### config.mk
export PLATFORM = asap7
export DESIGN_NAME = tt_uio_pattern_tester
export DESIGN_NICKNAME = d
export VERILOG_FILES = /design/src/rtl/tt_uio_pattern_tester.sv
export SDC_FILE = /design/constraint.sdc
export NUM_CORES = 1
export LEC_CHECK = 0
export ABC_CLOCK_PERIOD_IN_PS = 320
export BUFFER_PORTS_ARGS = -buffer_cell BUFx4_ASAP7_75t_R
export CAP_MARGIN = 20
export CORE_UTILIZATION = 45
export CORNER = TC
export DETAILED_ROUTE_END_ITERATION = 6
export PLACE_DENSITY = 0.67
export SETUP_SLACK_MARGIN = 20.0
export SLEW_MARGIN = 10
export SYNTH_ARGS = -nofsm -noshare
export SYNTH_HDL_FRONTEND = slang
export SYNTH_SLANG_ARGS = --single-unit
### constraint.sdc
# times in ps, capacitances in fF
create_clock -name clk -period 320 [get_ports clk]
set_input_delay 16 -clock clk [delete_from_list [all_inputs] [get_ports clk]]
set_output_delay 16 -clock clk [all_outputs]
set_load 10 [all_outputs]
### src/rtl/tt_uio_pattern_tester.sv
// -----------------------------------------------------------------------------
// tt_uio_pattern_tester
//
// Purpose:
//   Programmable driver and loopback checker for the uio pad bank. When it is
//   idle, or when mode is off, it behaves like the plain all-inputs tie-off
//   (uio_out=0, uio_oe=0). When it is started, it drives a pattern under a
//   per-bit output-enable mask. The pattern is a counter, a walking one or an
//   LFSR, and it advances once per prescaler period. At each step the returning
//   uio_in is compared with the pattern being driven, and mismatches are
//   counted in a saturating counter.
//
// Ports:
//   clk        clock
//   rst_n      asynchronous active-low reset
//   ena_i      0 = pause (prescaler, pattern and checker frozen)
//   run_i      level: 1 = generate/check, 0 = return to idle (beats ena_i)
//   mode_i     00 off, 01 counter, 10 walking-one, 11 LFSR (latched at start)
//   div_i      prescaler reload; one step every div+1 enabled clocks (latched)
//   oe_mask_i  bits to drive and to check (latched)
//   uio_in_i   pad input path (loopback)
//   uio_out_o  registered pattern
//   uio_oe_o   registered output enable
//   err_cnt_o  saturating mismatch count
//   busy_o     1 while running or paused
//   match_o    result of the most recent compare (1 = no mismatch)
// -----------------------------------------------------------------------------
module tt_uio_pattern_tester #(
  parameter int               WIDTH     = 8,
  parameter int               DIV_W     = 4,
  parameter int               ERR_W     = 8,
  parameter logic [WIDTH-1:0] LFSR_TAPS = 8'hB8
) (
  input  logic             clk,
  input  logic             rst_n,
  input  logic             ena_i,
  input  logic             run_i,
  input  logic [1:0]       mode_i,
  input  logic [DIV_W-1:0] div_i,
  input  logic [WIDTH-1:0] oe_mask_i,
  input  logic [WIDTH-1:0] uio_in_i,
  output logic [WIDTH-1:0] uio_out_o,
  output logic [WIDTH-1:0] uio_oe_o,
  output logic [ERR_W-1:0] err_cnt_o,
  output logic             busy_o,
  output logic             match_o
);

  typedef enum logic [1:0] {
    ST_IDLE  = 2'd0,
    ST_RUN   = 2'd1,
    ST_PAUSE = 2'd2
  } state_t;

  localparam logic [1:0] MODE_OFF  = 2'b00;
  localparam logic [1:0] MODE_CNT  = 2'b01;
  localparam logic [1:0] MODE_WALK = 2'b10;
  localparam logic [1:0] MODE_LFSR = 2'b11;

  state_t           state_q;
  logic [1:0]       mode_q;
  logic [DIV_W-1:0] div_q;
  logic [WIDTH-1:0] mask_q;
  logic [DIV_W-1:0] presc_q;
  logic [WIDTH-1:0] uio_out_q;
  logic [WIDTH-1:0] uio_oe_q;
  logic [ERR_W-1:0] err_q;
  logic             busy_q;
  logic             match_q;

  logic [WIDTH-1:0] seed_d;
  logic [WIDTH-1:0] step_d;
  logic [WIDTH-1:0] diff_bits_d;
  logic             mismatch_d;
  logic             tick_d;
  logic             check_en_d;

  // Seed depends on the requested mode, because it is loaded on the start edge.
  always_comb begin
    seed_d = {{(WIDTH-1){1'b0}}, 1'b1};
    if (mode_i == MODE_CNT) seed_d = '0;
  end

  // Next pattern, chosen by the latched mode.
  always_comb begin
    step_d = uio_out_q;
    case (mode_q)
      MODE_CNT:  step_d = uio_out_q + {{(WIDTH-1){1'b0}}, 1'b1};
      MODE_WALK: step_d = {uio_out_q[WIDTH-2:0], uio_out_q[WIDTH-1]};
      MODE_LFSR: step_d = (uio_out_q >> 1) ^ (uio_out_q[0] ? LFSR_TAPS : '0);
      default:   step_d = uio_out_q;
    endcase
  end

  // Per-bit loopback compare. Bits outside the mask are ignored.
  for (genvar gi = 0; gi < WIDTH; gi++) begin : g_cmp
    assign diff_bits_d[gi] = (uio_in_i[gi] ^ uio_out_q[gi]) & mask_q[gi];
  end
  assign mismatch_d = |diff_bits_d;

  assign tick_d = (presc_q == '0);
  // With div 0 or 1 the pads get too little settle time, so checking is skipped.
  assign check_en_d = (div_q > {{(DIV_W-1){1'b0}}, 1'b1});

  always_ff @(posedge clk or negedge rst_n) begin
    if (!rst_n) begin
      state_q   <= ST_IDLE;
      mode_q    <= MODE_OFF;
      div_q     <= '0;
      mask_q    <= '0;
      presc_q   <= '0;
      uio_out_q <= '0;
      uio_oe_q  <= '0;
      err_q     <= '0;
      busy_q    <= 1'b0;
      match_q   <= 1'b1;
    end else begin
      case (state_q)
        ST_IDLE: begin
          // mode 00 keeps the block in the legacy tie-off state.
          if (run_i && (mode_i != MODE_OFF)) begin
            state_q   <= ST_RUN;
            mode_q    <= mode_i;
            div_q     <= div_i;
            mask_q    <= oe_mask_i;
            presc_q   <= div_i;
            uio_out_q <= seed_d;
            uio_oe_q  <= oe_mask_i;
            err_q     <= '0;
            busy_q    <= 1'b1;
            match_q   <= 1'b1;
          end
        end

        ST_RUN, ST_PAUSE: begin
          if (!run_i) begin
            // err_q and match_q are kept so the result can be read after the run.
            state_q   <= ST_IDLE;
            uio_out_q <= '0;
            uio_oe_q  <= '0;
            busy_q    <= 1'b0;
          end else if (!ena_i) begin
            state_q <= ST_PAUSE;
          end else begin
            // An enabled clock counts whether the previous cycle was paused or
            // not, so a pause only removes cycles and never shifts a step.
            state_q <= ST_RUN;
            if (tick_d) begin
              presc_q   <= div_q;
              uio_out_q <= step_d;
              if (check_en_d) begin
                match_q <= !mismatch_d;
                if (mismatch_d && (err_q != {ERR_W{1'b1}})) begin
                  err_q <= err_q + {{(ERR_W-1){1'b0}}, 1'b1};
                end
              end
            end else begin
              presc_q <= presc_q - {{(DIV_W-1){1'b0}}, 1'b1};
            end
          end
        end

        default: state_q <= ST_IDLE;
      endcase
    end
  end

  assign uio_out_o = uio_out_q;
  assign uio_oe_o  = uio_oe_q;
  assign err_cnt_o = err_q;
  assign busy_o    = busy_q;
  assign match_o   = match_q;

endmodule

==> results.cfg, run 1 <==
[layout]
final_cell_area_sq_um = 54.9
regArea_sq_um = 17.4
multi_input_area_sq_um = 21.8
antenna_cells = 0
final_core_util_pct = 59.8
nets = 468
drive_above_1_share_pct = 38.6
fillers = 516
area_growth_pct = 28.1

[placement]
hpwl_um = 636
io_buffers = 51
placed_cell_area_sq_um = 51.4
dpl_worst_slack_ps = 27.9
gp_congestion = 0.540

[cts]
cts_buffers = 5
worstSkewPairLatency_ps = 57
clock_path_buffers = 2
cts_tree = done
cts_resized = 0
htreeDepth = 2
root_buffer = BUFx2
clkSlewWorstSetupHoldPaths_ps = 46
clkSinkCount = 46

[status]
status = completed

[critical_path]
reg2reg_to = uio_out_o[6]
critical_path.startpoint_type = flop
r2r_cells = 5
crit_fanout = 13
crit_arrival_ps = 326
timing.rr.start = state_q[1]
crit_path_end_kind = flop
worstPathRequired_ps = 356
r2r_slack_ps = 31
worstSetupPathType = flop to flop

[logic_synthesis]
synthCells = 308
yosysMostFrequentCell = DFFASRHQNx1
synth_area_leaders = DFFASRHQNx1 41%, AO21x1 5.1%, NOR2x1 4.5%
ys_types = 36
synth_top_area_cell = DFFASRHQNx1
ys_seq_area_share_pct = 40.7
synthAdderAreaFrac_pct = 0
synthArstFlopShare_pct = 100
synth_commonest_cells = 46 x DFFASRHQNx1, 39 x INVx1, 25 x AO21x1
synth_area_sq_um = 42.9
yosys.area_share.simple_pct = 19.7
yosysTopAreaCellShare_pct = 40.7
synth_area_per_cell_sq_um = 0.139
dominantRegCellSynth = DFFASRHQNx1
synth_comb_area_leader = compound AO/OA/AOI/OAI gates
synth_seq_cells = 46
synth_compound_area_share_pct = 25.5
yosysWarnings = 1
synth_xor_area_share_pct = 5.61

[floorplan]
core-area_sq_um = 91.9
std_cell_rows = 35
die_y_um = 11.8
die_area_sq_um = 138
ioPinCount = 52
initial_core_util_pct = 46.7
die_w_um = 11.8

[route]
route.detailed.drc = 0
wl_per_cell_um = 1.72
top_layer = M5
drt-total-wl_um = 882
first_iter_violations = 116
wl_m3_um = 452
drt-m2-wl_um = 335
wl_m4_um = 71
vias = 3365
first_pass_iters = 4
vias_per_cell = 6.56
ant_nets = 0

[grt]
grt_first_pass_wirelength_um = 1470
track_usage_pct = 8.00
grt_pass1_vias = 3208
grt_start_max_net_pins = 46
grt_overflow_total = 0

[sta]
fmax_mhz = 3460
max_slew.worst_pin.slew_ps = 198
finalCritPeriodShare_pct = 90.4
relSlewSlack_pct = 38.1
slew_viol_final = 0
rsz0062_at_grt = false
fin_ws_ps = 30.7
period_minus_slack_ps = 289
finalHoldWorstSlack_ps = 10.2
tns_ps = 0
hold_viol = 0
fin_skew_ps = 5.89
setup_viol = 0

[pwr]
p_leak_uw = 0.0410
ir_drop_uv = 3220
p_per_area_nw_per_um2 = 11200

[flow_run]
max-cap-violations = 0

[hold_path]
hold_path.class = input port to asynchronous set/reset pin
-- kinds of logic after synthesis --
logic type	Yosys count
and+or+nand+nor	91
other	1
DFF	46
AOI/OAI and AO/OA	95
xor gates and xnor gates	15
buffers and inverters	60
-- worst max path at each step --
stage / start / endpoint / slack [ps] / cells after the start
6_report: state_q[1] / uio_out_o[6] / 31 / 5
5_1_grt: state_q[1] / uio_out_o[4] / 22 / 5
4_1_cts: state_q[0] / uio_out_o[6] / 22 / 5
3_5_place_dp: state_q[0] / uio_out_o[6] / 28 / 5
3_3_place_gp: state_q[0] / uio_out_o[5] / 33 / 5
2_1_floorplan: presc_q[0] / err_cnt_o[7] / 55 / 6
-- what timing repair did --
item | in CTS | in global routing
setup buffers | 0 | 1
hold endpoints to repair | 73 | 1
endpoints found under the setup margin | 0 | 6
hold buffers | 36 | 1
-- power by group --
group	internal, uW	leakage (uW)	switching (uW)
clock	32.7	0.000878	58.4
combinational	134	0.0327	184
sequential	178	0.00744	31.7
total	344	0.0410	274
-- metrics by stage --
stage | total power, uW | std cells
global route | 642 | 513
global placement | 521 | 467
finish | 618 | 513
floorplan | 461 | 353
CTS | 619 | 511
detailed placement | 523 | 467
-- cells in the final DEF (no fill, tap or decap), drive strengths merged, types with 5 or more instances in the layout --
cell,n
AND2,9
AND3,5
AND4,7
AO21,25
AO32,11
AOI21,9
BUF,109
DFFASRHQN,46
INV,41
NAND2,18
NOR2,22
OA21,9
OA211,13
OAI21,6
OAI22,10
OR2,7
OR3,10
OR4,6
TIEHI,46
XOR2,12
-- area by class of cell --
type,instances,share of cell area (%)
clock buffers,6,1.04
clock inverters,2,0.345
inverters,39,3.11
multi-input cells,201,39.6
flip-flops and latches,46,31.7
well taps,70,3.72
tie cells,46,3.66
repair buffers,103,16.8
-- sequential cells by signal (all words and copies together), names as in the netlist --
register / flops
match_o: 1
err_cnt_o: 8
mask_q: 8
uio_oe_o: 8
state_q: 2
busy_o: 1
presc_q: 4
div_q: 4
mode_q: 2
uio_out_o: 8
-- worst max-delay path, cell delays in order, from the launching register on --
cell and delay [ps]:
DFFASRHQNx1 90, XOR2x2 64, NAND2x1 26, OR2x2 35
AND2x2 35, OAI22x1 17
-- per-layer routing --
layer / GRT usage, % / up-vias
M1: - / 1298
M5: 1.48 / 0
M3: 17.1 / 171
M4: 2.19 / 32
M6: 0 / 0
M7: 0 / -
M2: 18.0 / 1864
Power figures use the tool's default switching activity.
==> inputs of run 2 (changes only) <==
CORE_UTILIZATION = 55   (was 45)
PLACE_DENSITY = 0.79   (was 0.67)
==> run 2 against run 1 <==
Via count rose by 1.6%. Non-clock buffer count up 6. Critical path type unchanged. Global-route usage increased by 1.7 points. Register-to-register slack worse by 2 ps. Clock power decreased by 6.4%. Fmax is 0.78% lower. Sequential power about the same. Core utilization is 13 points higher. Routed wire length increased by 0.45%.
==> results.cfg, run 2 (synthesis results as in run 1) <==
[route]
wl_per_cell_um = 1.73
first_iter_violations = 143
drt-total-wl_um = 886
wl_m3_um = 467
ant_nets = 0
vias_per_cell = 6.67
route.detailed.drc = 0
first_pass_iters = 4
vias = 3420
drt-m2-wl_um = 310
wl_m4_um = 79

[cts]
clkSinkCount = 46
cts_buffers = 5
cts_tree = done
htreeDepth = 2
clock_path_buffers = 2
clkSlewWorstSetupHoldPaths_ps = 49
worstSkewPairLatency_ps = 60
root_buffer = BUFx2

[placement]
gp_congestion = 0.536
dpl_worst_slack_ps = 27.3
hpwl_um = 641
io_buffers = 51

[critical_path]
worstSetupPathType = flop to flop
crit_fanout = 11
crit_arrival_ps = 335
worstPathRequired_ps = 363
crit_path_end_kind = flop
critical_path.startpoint_type = flop

[sta]
setup_viol = 0
relSlewSlack_pct = 35.6
rsz0062_at_grt = true
fin_skew_ps = 7.80
fmax_mhz = 3430
hold_viol = 0
max_slew.worst_pin.slew_ps = 206
finalCritPeriodShare_pct = 91.1
slew_viol_final = 0
period_minus_slack_ps = 292
fin_ws_ps = 28.4
tns_ps = 0

[pwr]
ir_drop_uv = 2900
p_leak_uw = 0.0419
p_per_area_nw_per_um2 = 11200

[floorplan]
die_w_um = 10.8
core-area_sq_um = 76.0
die_area_sq_um = 117
initial_core_util_pct = 56.4
std_cell_rows = 32
die_y_um = 10.8
ioPinCount = 52

[layout]
drive_above_1_share_pct = 39.4
fillers = 424
regArea_sq_um = 17.4
final_cell_mix = 51 x BUFx4, 46 x DFFASRHQNx1, 46 x TIEHIx1
antenna_cells = 0
multi_input_area_sq_um = 21.8
final_common_cell = BUFx4
nets = 474
area_growth_pct = 29.0

[grt]
grt_overflow_total = 0
track_usage_pct = 9.69
grt_first_pass_wirelength_um = 1460
grt_start_max_net_pins = 46
grt_pass1_vias = 3249

[status]
status = completed

[flow_run]
max-cap-violations = 0

[hold_path]
hold_path.class = input port to asynchronous set/reset pin
run 2: layout make-up:
type,instances,area share (%)
clock buffers,5,0.659
clock inverters,3,0.554
inverters,39,3.08
multi-input cells,201,39.3
flip-flops and latches,46,31.5
well taps,64,3.37
tie cells,46,3.64
repair buffers,109,17.8
run 2: path summary, 6_finish.rpt:
path | slack, ps | cells after the start | from | end
hold reg to reg | 57 | 1 | match_o | match_o
max in group asynchronous | 215 | 5 | rst_n | uio_out_o[2]
min in group clk | 9 | 4 | oe_mask_i[6] | mask_q[6]
setup reg to reg | 28 | 6 | state_q[1] | uio_oe_o[0]
setup / recovery | 28 | 6 | state_q[1] | uio_oe_o[0]
hold / removal | 5 | 5 | rst_n | match_o
run 2: per-layer routing:
layer | share of wire, % | vias to the layer above | GRT usage [%]
M1 | - | 1310 | -
M6 | 0 | 0 | 0
M4 | 8.9 | 36 | 2.52
M2 | 35 | 1891 | 21.3
M5 | 3.2 | 0 | 2.54
M3 | 53 | 183 | 20.7
M7 | 0 | - | 0
run 2: where the power goes:
part / internal, uW / leakage, uW / switching, uW / total [uW]
logic: 138 / 0.0338 / 183 / 321
registers: 178 / 0.00744 / 33.3 / 211
clock network: 22.1 / 0.000725 / 63.2 / 85.3
run 2: stage by stage:
stage	hold WS [ps]	utilization (%)	instances	area (sq um)	total power [uW]
after floorplan	-10.7	-	353	44.8	461
after global placement	41.9	67.4	461	51.3	520
after detailed placement	40.8	67.4	461	51.3	523
after CTS	3.22	71.8	506	54.6	612
after global routing	2.00	72.7	513	55.3	638
final	4.76	72.7	513	55.3	618
run 2: worst max-delay path, cell delays in order, from the launching register on:
cell and delay, ps:
DFFASRHQNx1 87, BUFx3 30, INVx1 8, AND4x1 37, OR2x2 42, OA21x2 42
AO32x1 29
run 2: what timing repair did:
action                                 in CTS  in global routing
endpoints found under the hold margin      74                  0
setup endpoints to repair                   0                  6
resized for setup                           0                  0
setup buffers                               0                  7
hold buffers                               37                  0
==> inputs of run 3 (changes only) <==
ABC_CLOCK_PERIOD_IN_PS = 350   (was 320)
clock period = 350 ps   (was 320 ps; I/O delays follow)
==> run 3 against run 2 <==
Flip-flop and latch count is the same. Core utilization shrank 1.5 points. Sequential power shrank 7%. Critical path depth shrank 1. Largest power group unchanged.
==> results.cfg, run 3 (synthesis results as in run 1) <==
[sta]
tns_ps = 0
max_slew.worst_pin.slew_ps = 206
finalCritPeriodShare_pct = 87.0
setup_viol = 0
slew_viol_final = 0
fmax_mhz = 3280
rsz0062_at_grt = false
hold_viol = 0
fin_skew_ps = 6.50
finalHoldWorstSlack_ps = 6.62
fin_ws_ps = 45.4
period_minus_slack_ps = 305
relSlewSlack_pct = 35.5

[grt]
grt_pass1_vias = 3179
grt_first_pass_wirelength_um = 1450
grt_start_max_net_pins = 46
track_usage_pct = 9.84
grt_overflow_total = 0

[route]
drt-total-wl_um = 891
wl_per_cell_um = 1.78
ant_nets = 0
first_iter_violations = 105
vias_per_cell = 6.70
first_pass_iters = 3
vias = 3355
route.detailed.drc = 0

[placement]
dpl_worst_slack_ps = 59.2
dp_cells = 456
hpwl_um = 620
gp_congestion = 0.546
io_buffers = 51

[cts]
postCtsSetupRepairBufs = 0
cts_buffers = 5
clkSinkCount = 46
clock_path_buffers = 2
root_buffer = BUFx2
clkSlewWorstSetupHoldPaths_ps = 48
htreeDepth = 2
worstSkewPairLatency_ps = 60
cts_tree = done

[floorplan]
die_y_um = 10.8
core-area_sq_um = 76.0
ioPinCount = 52
std_cell_rows = 32
initial_core_util_pct = 56.4
die_area_sq_um = 117
die_w_um = 10.8

[critical_path]
crit_fanout = 10
crit_path_end_kind = flop
crit_path_cell_trace = OA211x2, OA21x2, OAI22x1, OA21x2, AO32x1
worstSetupPathType = flop to flop
worstPathRequired_ps = 392
crit_top_cell = OA21x2
crit_arrival_ps = 346
r2r_slack_ps = 45
critPathMaxStageDelay_ps = 92
critPathTopFamily = compound AO/OA/AOI/OAI gates
critical_path.startpoint_type = flop
slowest_stage = DFFASRHQNx1
crit_buf_inv = 0

[layout]
nets = 462
final_common_cell = BUFx4
drive_above_1_share_pct = 37.8
final_core_util_pct = 71.2
area_growth_pct = 26.3
final_cell_mix = 51 x BUFx4, 46 x DFFASRHQNx1, 46 x TIEHIx1
antenna_cells = 0
final_cell_count_no_fill = 501

[pwr]
p_per_area_nw_per_um2 = 10300
ir_drop_uv = 2530
p_leak_uw = 0.0399

[flow_run]
max-cap-violations = 0

[hold_path]
hold_path.class = input port to asynchronous set/reset pin

[status]
status = completed
## run 3: cell types whose count changed in the layout (fill, tap and decap cells not counted)
cell,before,now
BUFx3,19,9
BUFx6f,2,0
## run 3: worst register-to-register path: cells and delay by family (launching register included)
family / cells / stage delay (ps)
flip-flops: 1 / 92
AO/OA/AOI/OAI: 5 / 197
## run 3: cell type report
class	count	area (sq um)
Clock buffer	5	0.365
Clock inverter	3	0.306
Fill cell	418	21.9
Inverter	39	1.71
Multi-Input combinational cell	201	21.8
Sequential cell	46	17.4
Tap cell	64	1.87
Tie cell	46	2.01
Timing Repair Buffer	97	8.69
## run 3: layer usage
metal  GRT usage [%]  part of all wire (%)  vias up  wire (um)
M1                 -                     -     1286          -
M2              20.9                    35     1858        310
M3              21.5                    53      176        472
M4              2.20                   8.1       35         72
M5              3.09                   4.2        0         37
M6                 0                     0        0          0
M7                 0                     0        -          0
## run 3: report_power, final
group,internal (uW),switching [uW]
Sequential,163,33.4
Combinational,119,164
Clock,20.2,57.8
## run 3: worst paths after layout
kind	from	endpoint	cells after the start
worst max-delay path	state_q[1]	uio_oe_o[1]	5
worst min-delay path	rst_n	match_o	5
worst max register to register	state_q[1]	uio_oe_o[1]	5
worst min register to register	match_o	match_o	1
max in group asynchronous	rst_n	mask_q[2]	5
min in group clk	div_i[0]	div_q[0]	4
## run 3: per-stage QoR
| step | total power (uW) | instance area [sq um] |
|---|---|---|
| 6_report | 557 | 54.1 |
| 5_1_grt | 573 | 54.1 |
| 4_1_cts | 556 | 54.1 |
| 3_5_place_dp | 475 | 50.8 |
| 3_3_place_gp | 473 | 50.8 |
| 2_1_floorplan | 422 | 44.8 |
## run 3: timing repair
item                                   4_1_cts  5_1_grt
endpoints found under the hold margin       74        0
resized for setup                            0        0
hold buffers                                37        0
